==> src/rtl/univ_shift_reg_pkg.sv <==
// Shared constants for the universal shift register: mode codes,
// burst FSM state encoding and burst direction values.
package shift_reg_pkg;

  // Operation select codes presented on the mode input
  localparam logic [2:0] MODE_HOLD  = 3'd0;
  localparam logic [2:0] MODE_LOAD  = 3'd1;
  localparam logic [2:0] MODE_SHL   = 3'd2;
  localparam logic [2:0] MODE_SHR   = 3'd3;
  localparam logic [2:0] MODE_ROL   = 3'd4;
  localparam logic [2:0] MODE_ROR   = 3'd5;
  localparam logic [2:0] MODE_BURST = 3'd6;
  localparam logic [2:0] MODE_CLEAR = 3'd7;

  // Burst controller states
  typedef enum logic {
    ST_IDLE  = 1'b0,
    ST_BURST = 1'b1
  } burst_state_e;

  // Burst shift direction
  localparam logic DIR_LEFT  = 1'b0;
  localparam logic DIR_RIGHT = 1'b1;

endpackage

==> src/rtl/univ_shift_reg_if.sv <==
// Bundles the control/data inputs and the register outputs of the
// universal shift register. The master side drives commands, the slave
// side is the register itself.
interface univ_shift_reg_if #(
  parameter int WIDTH = 8,
  parameter int CNT_W = 4
);
  logic             en;
  logic [2:0]       mode;
  logic [WIDTH-1:0] d;
  logic             ser_in;
  logic             dir;
  logic [CNT_W-1:0] count;
  logic [WIDTH-1:0] q;
  logic [WIDTH-1:0] q_not;
  logic             ser_out_msb;
  logic             ser_out_lsb;
  logic             busy;
  logic             done;

  modport master (
    output en, mode, d, ser_in, dir, count,
    input  q, q_not, ser_out_msb, ser_out_lsb, busy, done
  );

  modport slave (
    input  en, mode, d, ser_in, dir, count,
    output q, q_not, ser_out_msb, ser_out_lsb, busy, done
  );
endinterface

==> src/rtl/univ_shift_reg_burst_ctrl.sv <==
// Burst controller: latches the shift count and direction at burst start,
// issues one shift strobe per enabled cycle, and raises a one-cycle done
// pulse after the final shift (or immediately for a zero-length burst).
module shift_burst_ctrl
  import shift_reg_pkg::*;
#(
  parameter int CNT_W = 4
) (
  input  logic             clock,
  input  logic             reset,
  input  logic             i_en,
  input  logic             i_start,
  input  logic             i_clear,
  input  logic             i_dir,
  input  logic [CNT_W-1:0] i_count,
  output logic             o_busy,
  output logic             o_done,
  output logic             o_shift_strobe,
  output logic             o_shift_dir
);

  localparam logic [CNT_W-1:0] CNT_ZERO = {CNT_W{1'b0}};
  localparam logic [CNT_W-1:0] CNT_ONE  = {{(CNT_W-1){1'b0}}, 1'b1};

  burst_state_e     r_state;
  burst_state_e     w_state_nxt;
  logic [CNT_W-1:0] r_cnt;
  logic [CNT_W-1:0] w_cnt_nxt;
  logic             r_dir;
  logic             w_dir_nxt;
  logic             r_done;
  logic             w_done_nxt;

  // State, counter, latched direction and done pulse registers
  always_ff @(posedge clock) begin
    if (reset) begin
      r_state <= ST_IDLE;
      r_cnt   <= CNT_ZERO;
      r_dir   <= DIR_LEFT;
      r_done  <= 1'b0;
    end else begin
      r_state <= w_state_nxt;
      r_cnt   <= w_cnt_nxt;
      r_dir   <= w_dir_nxt;
      r_done  <= w_done_nxt;
    end
  end

  // Next-state logic: everything holds while disabled, done only pulses
  always_comb begin
    w_state_nxt = r_state;
    w_cnt_nxt   = r_cnt;
    w_dir_nxt   = r_dir;
    w_done_nxt  = 1'b0;
    if (i_en) begin
      case (r_state)
        ST_IDLE: begin
          if (i_start) begin
            if (i_count != CNT_ZERO) begin
              w_state_nxt = ST_BURST;
              w_cnt_nxt   = i_count;
              w_dir_nxt   = i_dir;
            end else begin
              w_done_nxt  = 1'b1;
            end
          end else begin
            w_state_nxt = ST_IDLE;
          end
        end
        ST_BURST: begin
          if (i_clear) begin
            w_state_nxt = ST_IDLE;
            w_cnt_nxt   = CNT_ZERO;
          end else begin
            // Decrement never wraps below zero
            if (r_cnt != CNT_ZERO) begin
              w_cnt_nxt = r_cnt - CNT_ONE;
            end else begin
              w_cnt_nxt = CNT_ZERO;
            end
            if (r_cnt <= CNT_ONE) begin
              w_state_nxt = ST_IDLE;
              w_done_nxt  = 1'b1;
            end else begin
              w_state_nxt = ST_BURST;
            end
          end
        end
        default: begin
          w_state_nxt = ST_IDLE;
          w_cnt_nxt   = CNT_ZERO;
        end
      endcase
    end else begin
      w_done_nxt = 1'b0;
    end
  end

  // Outputs to the datapath and the handshake pins
  always_comb begin
    o_busy         = (r_state == ST_BURST);
    o_done         = r_done;
    o_shift_dir    = r_dir;
    o_shift_strobe = i_en && (r_state == ST_BURST) && !i_clear;
  end

endmodule

==> src/rtl/univ_shift_reg.sv <==
// Universal shift register: hold / load / shift / rotate / clear plus a
// multi-cycle burst shift sequenced by shift_burst_ctrl. q_not and the
// serial outputs are decoded directly from q so they can never disagree.
module univ_shift_reg
  import shift_reg_pkg::*;
#(
  parameter int               WIDTH     = 8,
  parameter int               CNT_W     = 4,
  parameter logic [WIDTH-1:0] RESET_VAL = {WIDTH{1'b0}}
) (
  input  logic          clock,
  input  logic          reset,
  univ_shift_reg_if.slave bus
);

  logic [WIDTH-1:0] r_q;
  logic [WIDTH-1:0] w_q_nxt;
  logic             w_busy;
  logic             w_done;
  logic             w_shift_strobe;
  logic             w_shift_dir;
  logic             w_start;
  logic             w_clear;

  assign w_start = (bus.mode == MODE_BURST);
  assign w_clear = (bus.mode == MODE_CLEAR);

  shift_burst_ctrl #(
    .CNT_W (CNT_W)
  ) u_burst_ctrl (
    .clock          (clock),
    .reset          (reset),
    .i_en           (bus.en),
    .i_start        (w_start),
    .i_clear        (w_clear),
    .i_dir          (bus.dir),
    .i_count        (bus.count),
    .o_busy         (w_busy),
    .o_done         (w_done),
    .o_shift_strobe (w_shift_strobe),
    .o_shift_dir    (w_shift_dir)
  );

  // Mode mux: during a burst only CLEAR and the burst strobe act on q
  always_comb begin
    w_q_nxt = r_q;
    if (!bus.en) begin
      w_q_nxt = r_q;
    end else if (w_busy) begin
      if (w_clear) begin
        w_q_nxt = {WIDTH{1'b0}};
      end else if (w_shift_strobe) begin
        if (w_shift_dir == DIR_RIGHT) begin
          w_q_nxt = {bus.ser_in, r_q[WIDTH-1:1]};
        end else begin
          w_q_nxt = {r_q[WIDTH-2:0], bus.ser_in};
        end
      end else begin
        w_q_nxt = r_q;
      end
    end else begin
      case (bus.mode)
        MODE_HOLD:  w_q_nxt = r_q;
        MODE_LOAD:  w_q_nxt = bus.d;
        MODE_SHL:   w_q_nxt = {r_q[WIDTH-2:0], bus.ser_in};
        MODE_SHR:   w_q_nxt = {bus.ser_in, r_q[WIDTH-1:1]};
        MODE_ROL:   w_q_nxt = {r_q[WIDTH-2:0], r_q[WIDTH-1]};
        MODE_ROR:   w_q_nxt = {r_q[0], r_q[WIDTH-1:1]};
        MODE_BURST: w_q_nxt = r_q;
        MODE_CLEAR: w_q_nxt = {WIDTH{1'b0}};
        default:    w_q_nxt = r_q;
      endcase
    end
  end

  // Register contents
  always_ff @(posedge clock) begin
    if (reset) begin
      r_q <= RESET_VAL;
    end else begin
      r_q <= w_q_nxt;
    end
  end

  assign bus.q           = r_q;
  assign bus.q_not       = ~r_q;
  assign bus.ser_out_msb = r_q[WIDTH-1];
  assign bus.ser_out_lsb = r_q[0];
  assign bus.busy        = w_busy;
  assign bus.done        = w_done;

endmodule

==> src/flat_wrapper.sv <==
// flat-port wrapper written by rule: the top's interface ports become plain ports
module univ_shift_reg_flat import shift_reg_pkg::*;
#(
  parameter int               WIDTH     = 8,
  parameter int               CNT_W     = 4,
  parameter logic [WIDTH-1:0] RESET_VAL = {WIDTH{1'b0}}
)
  (clock, reset, bus_en, bus_mode, bus_d, bus_ser_in, bus_dir, bus_count, bus_q, bus_q_not, bus_ser_out_msb, bus_ser_out_lsb, bus_busy, bus_done);
  univ_shift_reg_if #(.WIDTH(WIDTH), .CNT_W(CNT_W)) bus_i ();
  input  logic clock;
  input  logic reset;
  input wire logic [$bits(bus_i.en)-1:0] bus_en;
  input wire logic [$bits(bus_i.mode)-1:0] bus_mode;
  input wire logic [$bits(bus_i.d)-1:0] bus_d;
  input wire logic [$bits(bus_i.ser_in)-1:0] bus_ser_in;
  input wire logic [$bits(bus_i.dir)-1:0] bus_dir;
  input wire logic [$bits(bus_i.count)-1:0] bus_count;
  output wire logic [$bits(bus_i.q)-1:0] bus_q;
  output wire logic [$bits(bus_i.q_not)-1:0] bus_q_not;
  output wire logic [$bits(bus_i.ser_out_msb)-1:0] bus_ser_out_msb;
  output wire logic [$bits(bus_i.ser_out_lsb)-1:0] bus_ser_out_lsb;
  output wire logic [$bits(bus_i.busy)-1:0] bus_busy;
  output wire logic [$bits(bus_i.done)-1:0] bus_done;
  assign bus_i.en = bus_en;
  assign bus_i.mode = bus_mode;
  assign bus_i.d = bus_d;
  assign bus_i.ser_in = bus_ser_in;
  assign bus_i.dir = bus_dir;
  assign bus_i.count = bus_count;
  assign bus_q = bus_i.q;
  assign bus_q_not = bus_i.q_not;
  assign bus_ser_out_msb = bus_i.ser_out_msb;
  assign bus_ser_out_lsb = bus_i.ser_out_lsb;
  assign bus_busy = bus_i.busy;
  assign bus_done = bus_i.done;
  univ_shift_reg #(.WIDTH(WIDTH), .CNT_W(CNT_W), .RESET_VAL(RESET_VAL)) u_core (.clock(clock), .reset(reset), .bus(bus_i));
endmodule
==> config.mk <==
export PLATFORM = ihp-sg13g2
export DESIGN_NAME = univ_shift_reg_flat
export DESIGN_NICKNAME = d
export VERILOG_FILES = /design/src/rtl/univ_shift_reg_pkg.sv /design/src/rtl/univ_shift_reg_if.sv /design/src/rtl/univ_shift_reg_burst_ctrl.sv /design/src/rtl/univ_shift_reg.sv /design/src/flat_wrapper.sv
export SDC_FILE = /design/constraint.sdc
export NUM_CORES = 1
export LEC_CHECK = 0
export BUFFER_PORTS_ARGS = -buffer_cell sg13g2_buf_4
export CORE_MARGIN = 25
export CORE_UTILIZATION = 48
export DETAILED_ROUTE_END_ITERATION = 6
export PLACE_DENSITY_LB_ADDON = 0.25
export SLEW_MARGIN = 5
export SYNTH_ARGS = -nofsm -noshare
export SYNTH_HDL_FRONTEND = slang
export SYNTH_HIERARCHICAL = 1
export SYNTH_SLANG_ARGS = --single-unit
==> constraint.sdc <==
create_clock -name clock -period 1 [get_ports clock]
set_input_delay 0.15 -clock clock [delete_from_list [all_inputs] [get_ports clock]]
set_output_delay 0.15 -clock clock [all_outputs]
set_load 0.05 [all_outputs]
==> flow_summary_export.csv, run 1 <==
group,metric,value,unit
clock_network,clkLatencyLatePin,0.19,ns
sta,final.min_clock_period,1.04,ns
clock_network,clockRootBuffer,"buf_2",
synth,synth_area,2200,µm²
power,ir_drop,4.00,mV
synth,synth_top_area_frac,0.335,
global_route,grt_usage,0.0653,
routing,drtPass1Iterations,4,
worst_setup_path,start_kind,"flip-flop",
sta,worst_slack,-0.0409,ns
routing,num_vias,1622,
worst_setup_path,crit_path_max_fanout,8,
clock_network,clkTransAtPathRegs,0.06,ns
cells_and_area,drive_gt1_frac,0.249,
place,place_ws,-0.175,ns
floorplan,num_tap_cells,0,
sta,drv_fanout,0,
clock_network,clkSinkCount,15,
routing,drtIter0Drc,190,
sta,skew,0.00424,ns
sta,slew_headroom,0.912,
global_route,grt_max_degree,9,
sta,rsz0062_at_grt,"true",
synth,synth.distinct_cells,26,
worst_setup_path,slowest_delay,0.21,ns
synth,ys_seq_area_frac,0.335,
power,cellPowerDensity,519,nW/µm²
routing,vias_per_cell,6.51,
sta,setup_viol,8,
synth,synth_area_leaders,"dfrbpq_1 33%, a221oi_1 13%, a21oi_1 9.1%",
worst_setup_path,crit_path_top_delay_cell,"dfrbpq_2",
floorplan,rows,17,
routing,drc_errors,0,
floorplan,fp.dieW,118,µm
place,dpl.hpwl,5100,µm
worst_setup_path,cpLargestDelayFamily,"compound AO/OA/AOI/OAI gates",
synth,yosys_warnings,5,
cells_and_area,nets,268,
power,sequentialPowerShare,0.545,
global_route,overflow,0,
cells_and_area,final_common_cell,"buf_4",
place,gp_congestion,0.516,
clock_network,cts_max_path_buffers,2,
synth,ys_seq_elements,15,
cells_and_area,n_antenna_cell,0,
sta,slew_violations,0,
power,swShare,0.281,
routing,wirelength,6480,µm
run,cap_violations,0,
worst_setup_path,critPathCaptureType,"flip-flop",
sta,worstMarginPinSlew,0.220,ns
worst_setup_path,path_class,"reg2reg",
sta,period_share,1.04,
status,violations,"setup timing",
status,status,"complete, but fails checks",
floorplan,start_util,0.512,
floorplan,coreArea,4290,µm²
routing,wl_per_cell,26.0,µm
global_route,grt_pass1_vias,1450,
global_route,antenna_found_initial,0,
routing,ant_nets,0,
sta,tns,-0.225,ns
power,power_switching,454,µW
power,comb_power_share,0.282,
clock_network,cts_buffers,5,
power,clkPwrFrac,0.174,
synth,yosysTopAreaCell,"dfrbpq_1",
power,internal-power,1160,µW
power,p_total,1620,µW
place,port-buffer-count,39,
cells_and_area,final_cell_mix,"41 x buf_4, 22 x buf_1, 22 x a21oi_1, 20 x inv_1, 20 x a221oi_1",
sta,finalHoldViolCount,0,
cells_and_area,post-route-util,0.727,
worst_setup_path,critical_path_required,1.04,ns
synth,avgSynthCellArea,13.1,µm²
floorplan,die_area,13800,µm²
sta,fmax,961,MHz
power,static-leakage-power,0.0935,µW
worst_setup_path,arrival,1.08,ns
cells_and_area,syn2layout_area_growth,42.0,%
hold_path,hp-class,"in2reg",
floorplan,die_h,118,µm
floorplan,io_pins,40,
clock_network,tritoncts,"done",
worst_setup_path,critPathBufInv,0,
worst_setup_path,cp_cell_sequence,"nand2b_1 > nor2_1 > nor2b_1 > a21o_1 > a21o_2 > a221oi_1",
synth,synthCells,168,
clock_network,cts_htree_levels,2,
global_route,grt_pass1_wl,9860,µm
==> power groups by stage <==
stage               Clock (µW)  Combinational (µW)  Sequential, µW
global route               329                 488             884
finish                     281                 456             881
global placement             0                 432             893
floorplan                    0                 218             932
CTS                        296                 450             880
detailed placement           0                 445             894
==> worst paths after layout <==
kind                                                                start                                        end  slack (ns)  cells past startpoint
worst min-delay path                                                reset    u_core/u_burst_ctrl/o_busy$_SDFFE_PP0P_        0.11                      2
worst max register to register    u_core/u_burst_ctrl/o_busy$_SDFFE_PP0P_               u_core/bus.q[0]$_SDFFE_PP0P_       -0.04                      6
worst max-delay path              u_core/u_burst_ctrl/o_busy$_SDFFE_PP0P_               u_core/bus.q[0]$_SDFFE_PP0P_       -0.04                      6
worst min register to register  u_core/u_burst_ctrl/r_cnt[3]$_SDFFE_PP0P_  u_core/u_burst_ctrl/r_cnt[3]$_SDFFE_PP0P_        0.34                      2
==> final cells by class <==
cell class              count  area, µm²
inverters                  21        122
clock buffers               7       59.9
repair buffers             69        827
clock inverters             1       5.44
flip-flops and latches     15        737
fillers                   212       1170
multi-input cells         121       1260
tie cells                  15        109
==> synthesized netlist by cell type (all sizes together) <==
library cell / number
xnor2: 1
nor2: 6
nor2b: 7
buf: 9
nand3: 2
or4: 1
a221oi: 20
nor3: 3
or2: 2
o21ai: 17
dfrbpq: 15
inv: 21
nand2b: 8
tiehi: 2
nand3b: 5
a21o: 3
mux2: 3
and2: 3
a22oi: 1
nand2: 16
a21oi: 22
and3: 1
==> routing by layer <==
layer	part of all wire	wire length (µm)	track usage
Metal2	0.50	3230	0.184
Metal3	0.37	2390	0.0846
Metal4	0.13	848	0.00539
Metal5	0.0031	20	0
==> kinds of logic after synthesis <==
family                    Yosys count  share of synthesized area
AOI/OAI and AO/OA                  63                      0.316
xor gates and xnor gates            1                    0.00661
buffers and inverters              30                     0.0934
DFF                                15                      0.335
muxes                               3                     0.0248
other                               2                    0.00661
and+or+nand+nor                    54                      0.218
==> metrics by stage <==
| stage | hold slack, ns | instances | instance area [µm²] |
|---|---|---|---|
| 5_1_grt | 0.0814 | 249 | 3120 |
| 6_report | 0.109 | 249 | 3120 |
| 2_1_floorplan | 0.203 | 181 | 2290 |
| 3_3_place_gp | 0.309 | 237 | 2980 |
| 4_1_cts | 0.0939 | 247 | 3070 |
| 3_5_place_dp | 0.314 | 237 | 2980 |
==> state kept, by name, indices dropped and copies added, names as in the netlist <==
name                             flops
u_core/u_burst_ctrl/o_shift_dir      1
u_core/u_burst_ctrl/o_busy           1
u_core/bus.q                         8
u_core/u_burst_ctrl/r_cnt            4
u_core/u_burst_ctrl/o_done           1
==> timing repair <==
item	CTS	global route
setup endpoints to repair	8	10
setup buffers	2	4
hold buffers	0	0
pin swaps	5	15
gates resized for setup	4	7
(Power assumes the default switching activity.)
==> run 2, diff against run 1 <==
--- a/config.mk
+++ b/config.mk
@@ -10,6 +10,7 @@
 export CORE_UTILIZATION = 48
 export DETAILED_ROUTE_END_ITERATION = 6
 export PLACE_DENSITY_LB_ADDON = 0.25
+export RECOVER_POWER = 100
 export SLEW_MARGIN = 5
 export SYNTH_ARGS = -nofsm -noshare
 export SYNTH_HDL_FRONTEND = slang
==> flow_summary_export.csv, run 2 (same netlist as run 1, synthesis figures left out) <==
group,metric,value,unit
status,status,"complete, but fails checks",
status,violations,"setup timing",
hold_path,min_from,"reset",
global_route,grt_usage,0.0653,
clock_network,postCtsHoldBufs,0,
worst_setup_path,critPathCaptureType,"flip-flop",
place,port-buffer-count,39,
worst_setup_path,cp_cell_sequence,"nand2b_1 > nor2_1 > nor2b_1 > a21o_1 > buf_4 > a221oi_1 > a221oi_1",
power,cellPowerDensity,529,nW/µm²
worst_setup_path,crit_path_top_delay_cell,"dfrbpq_2",
worst_setup_path,critPathLaunch,"u_core/u_burst_ctrl/o_busy$_SDFFE_PP0P_",
clock_network,cts_buffers,5,
clock_network,clkTransAtPathRegs,0.06,ns
global_route,overflow,0,
sta,hold-worst-slack,0.0962,ns
clock_network,clockRootBuffer,"buf_2",
power,ir_drop,4.00,mV
sta,slew_headroom,0.909,
clock_network,cts_max_path_buffers,2,
cells_and_area,final_cell_mix,"34 x buf_1, 29 x buf_4, 22 x a21oi_1, 20 x inv_1, 20 x a221oi_1",
sta,drv_fanout,0,
clock_network,clkLatencyLatePin,0.20,ns
sta,skew,0.00944,ns
cells_and_area,largest_reg_flops,8,
cells_and_area,n_antenna_cell,0,
floorplan,coreArea,4290,µm²
cells_and_area,final_common_cell,"buf_1",
clock_network,tritoncts,"done",
floorplan,die_h,118,µm
sta,period_share,1.07,
floorplan,io_pins,40,
cells_and_area,syn2layout_area_growth,38.0,%
worst_setup_path,critical_path_required,1.07,ns
routing,drtIter0Drc,215,
worst_setup_path,start_kind,"flip-flop",
routing,ant_nets,0,
routing,wl_per_cell,26.4,µm
run,cap_violations,0,
cells_and_area,drive_gt1_frac,0.201,
clock_network,cts_htree_levels,2,
routing,drtPass1Iterations,4,
sta,fmax,937,MHz
floorplan,start_util,0.512,
routing,vias_per_cell,6.59,
clock_network,clkSinkCount,15,
sta,worst_slack,-0.0667,ns
cells_and_area,post-route-util,0.707,
floorplan,die_area,13800,µm²
worst_setup_path,crit_path_max_fanout,8,
sta,rsz0062_at_grt,"true",
sta,final.min_clock_period,1.07,ns
sta,finalHoldViolCount,0,
global_route,grt_pass1_vias,1450,
worst_setup_path,arrival,1.13,ns
place,gp_congestion,0.516,
hold_path,hp-class,"in2reg",
cells_and_area,nets,268,
routing,num_vias,1641,
sta,setup_viol,8,
worst_setup_path,slowest_delay,0.22,ns
floorplan,fp.dieW,118,µm
routing,wirelength,6570,µm
floorplan,num_tap_cells,0,
global_route,antenna_found_initial,0,
place,dpl.hpwl,5100,µm
power,static-leakage-power,0.0956,µW
power,p_total,1600,µW
floorplan,rows,17,
worst_setup_path,reg2reg_from,"u_core/u_burst_ctrl/o_busy$_SDFFE_PP0P_",
worst_setup_path,cpMostUsedCell,"a221oi_1",
sta,worstMarginPinSlew,0.228,ns
sta,slew_violations,0,
global_route,grt_pass1_wl,9860,µm
routing,drc_errors,0,
worst_setup_path,path_class,"reg2reg",
global_route,grt_max_degree,9,
[run 2: routing by layer]
layer	wire length [µm]	vias to the layer above	global-route usage
Metal4	626	3	0.00539
Metal1	-	756	-
Metal3	2470	121	0.0846
Metal2	3460	761	0.184
Metal5	8	-	0
[run 2: path summary, 6_finish.rpt]
path                                                                   to  slack (ns)  cells after the start
worst min-delay path              u_core/u_burst_ctrl/o_busy$_SDFFE_PP0P_         0.1                      2
worst min register to register  u_core/u_burst_ctrl/r_cnt[3]$_SDFFE_PP0P_        0.34                      2
worst max register to register               u_core/bus.q[1]$_SDFFE_PP0P_       -0.07                      7
worst max-delay path                         u_core/bus.q[1]$_SDFFE_PP0P_       -0.07                      7
[run 2: metrics by stage]
stage / instances / setup slack, ns / TNS [ns] / area, µm²
global route: 249 / -0.109 / -0.703 / 3030
CTS: 247 / -0.0254 / -0.140 / 3070
global placement: 237 / -0.114 / -1.39 / 2980
finish: 249 / -0.0667 / -0.297 / 3030
detailed placement: 237 / -0.175 / -2.11 / 2980
floorplan: 181 / -0.179 / -1.43 / 2290
[run 2: where the power goes]
group | switching, µW | total [µW] | internal, µW
Combinational | 269 | 435 | 165
Clock | 166 | 290 | 125
Sequential | 27.7 | 879 | 851
Total | 463 | 1600 | 1140
[run 2: worst max-delay path, delay by kind of cell, from the launching register on]
| kind | cells | cell delay, ns |
|---|---|---|
| flip-flops | 1 | 0.22 |
| AO/OA/AOI/OAI | 3 | 0.42 |
| AND/OR/NAND/NOR | 3 | 0.19 |
| buffers and inverters | 1 | 0.11 |
[run 2: final cells by class]
type	count	area, µm²
Clock inverter	1	5.44
Fill cell	221	1260
Tie cell	15	109
Multi-Input combinational cell	121	1260
Clock buffer	7	59.9
Inverter	21	122
Timing Repair Buffer	69	740
Sequential cell	15	737
[run 2: repair_timing]
action	CTS	global route
resized for setup	4	7
pin swaps	5	15
hold endpoints to repair	0	0
endpoints found under the setup margin	8	10
setup buffers	2	4
gates cloned	0	0
==> run 3, diff against run 2 <==
--- a/config.mk
+++ b/config.mk
@@ -11,6 +11,7 @@
 export DETAILED_ROUTE_END_ITERATION = 6
 export PLACE_DENSITY_LB_ADDON = 0.25
 export RECOVER_POWER = 100
+export SETUP_SLACK_MARGIN = 0.02
 export SLEW_MARGIN = 5
 export SYNTH_ARGS = -nofsm -noshare
 export SYNTH_HDL_FRONTEND = slang
==> flow_summary_export.csv, run 3 (same netlist as run 1, synthesis figures left out) <==
group,metric,value,unit
sta,worstMarginPinSlew,0.228,ns
floorplan,rows,17,
cells_and_area,syn2layout_area_growth,38.5,%
floorplan,num_tap_cells,0,
cells_and_area,stdcell_count,249,
sta,period_share,1.06,
worst_setup_path,path_class,"reg2reg",
sta,skew,0.00875,ns
worst_setup_path,crit_path_max_fanout,8,
floorplan,io_pins,40,
worst_setup_path,cpMostUsedCell,"a221oi_1",
routing,wirelength,6580,µm
routing,vias_per_cell,6.61,
run,cap_violations,0,
global_route,grt_pass1_vias,1450,
status,violations,"setup timing",
routing,drtIter0Drc,196,
worst_setup_path,slowest_delay,0.22,ns
power,static-leakage-power,0.0956,µW
worst_setup_path,cpLargestDelayFamily,"compound AO/OA/AOI/OAI gates",
global_route,grt_pass1_wl,9860,µm
place,dpl.hpwl,5100,µm
sta,slew_violations,0,
power,ir_drop,4.00,mV
global_route,grt_usage,0.0653,
sta,drv_fanout,0,
place,gp_congestion,0.516,
status,status,"complete, but fails checks",
place,place_ws,-0.175,ns
cells_and_area,drive_gt1_frac,0.209,
worst_setup_path,arrival,1.13,ns
clock_network,cts_max_path_buffers,2,
routing,drc_errors,0,
floorplan,die_h,118,µm
cells_and_area,nets,268,
cells_and_area,final_cell_mix,"33 x buf_1, 30 x buf_4, 22 x a21oi_1, 20 x inv_1, 20 x a221oi_1",
cells_and_area,post-route-util,0.709,
global_route,overflow,0,
floorplan,coreArea,4290,µm²
routing,num_vias,1647,
clock_network,clkSinkCount,15,
global_route,antenna_found_initial,0,
floorplan,die_area,13800,µm²
sta,rsz0062_at_grt,"true",
hold_path,hp-class,"in2reg",
sta,fmax,944,MHz
floorplan,start_util,0.512,
place,port-buffer-count,39,
clock_network,postCtsHoldBufs,0,
worst_setup_path,cp_cell_sequence,"nand2b_1 > nor2_1 > nor2b_1 > a21o_1 > buf_4 > a221oi_1 > a221oi_1",
sta,setup_viol,8,
clock_network,clkLatencyLatePin,0.20,ns
sta,hold-worst-slack,0.0987,ns
worst_setup_path,start_kind,"flip-flop",
worst_setup_path,critPathCaptureType,"flip-flop",
cells_and_area,n_antenna_cell,0,
sta,slew_headroom,0.909,
worst_setup_path,crit_path_top_delay_cell,"dfrbpq_2",
sta,worst_slack,-0.0595,ns
cells_and_area,final_common_cell,"buf_1",
clock_network,cts_buffers,5,
place,dp.cells,237,
clock_network,clkTransAtPathRegs,0.06,ns
sta,final.min_clock_period,1.06,ns
worst_setup_path,critPathBufInv,1,
routing,ant_nets,0,
sta,finalHoldViolCount,0,
floorplan,fp.dieW,118,µm
cells_and_area,largest_reg_flops,8,
global_route,grt_max_degree,9,
clock_network,cts_htree_levels,2,
power,cellPowerDensity,528,nW/µm²
clock_network,tritoncts,"done",
routing,wl_per_cell,26.4,µm
clock_network,clockRootBuffer,"buf_2",
routing,drtPass1Iterations,4,
worst_setup_path,critical_path_required,1.07,ns
[run 3: cell count changes in the layout (fill, tap and decap cells not counted)]
cell,delta
nor2b_2,+1
buf_1,-1
nor2b_1,-1
buf_4,+1
[run 3: final timing paths]
path	slack [ns]	cells past startpoint	from	endpoint
max	-0.06	7	u_core/u_burst_ctrl/o_busy$_SDFFE_PP0P_	u_core/bus.q[1]$_SDFFE_PP0P_
min	0.1	2	reset	u_core/u_burst_ctrl/o_busy$_SDFFE_PP0P_
max reg2reg	-0.06	7	u_core/u_burst_ctrl/o_busy$_SDFFE_PP0P_	u_core/bus.q[1]$_SDFFE_PP0P_
min reg2reg	0.34	2	u_core/u_burst_ctrl/r_cnt[3]$_SDFFE_PP0P_	u_core/u_burst_ctrl/r_cnt[3]$_SDFFE_PP0P_
[run 3: timing repair]
| action | 4_1_cts | 5_1_grt |
|---|---|---|
| gates resized for setup | 4 | 8 |
| setup buffers | 2 | 4 |
| pin swaps | 5 | 15 |
| setup endpoints to repair | 8 | 10 |
| gates cloned | 0 | 0 |
[run 3: layout make-up]
type	instances	area, µm²
fill	219	1250
inverter	21	122
clock inverter	1	5.44
tie	15	109
clock buffer	7	59.9
multi-input combinational	121	1260
sequential	15	737
timing repair buffer	69	748
[run 3: where the power goes]
group	switching, µW	internal [µW]
Combinational	270	166
Clock	165	125
Sequential	27.9	851
[run 3: through the flow]
step                      setup TNS [ns]  total power [µW]  area [µm²]
after floorplan                    -1.43              1150        2290
after global placement             -1.39              1320        2980
after detailed placement           -2.11              1340        2980
after CTS                         -0.140              1630        3070
after global routing              -0.701              1680        3040
final                             -0.328              1610        3040
[run 3: layer usage]
| metal | global-route usage | wire length [µm] |
|---|---|---|
| Metal2 | 0.184 | 3460 |
| Metal3 | 0.0846 | 2470 |
| Metal5 | 0 | 9 |
| Metal4 | 0.00539 | 647 |
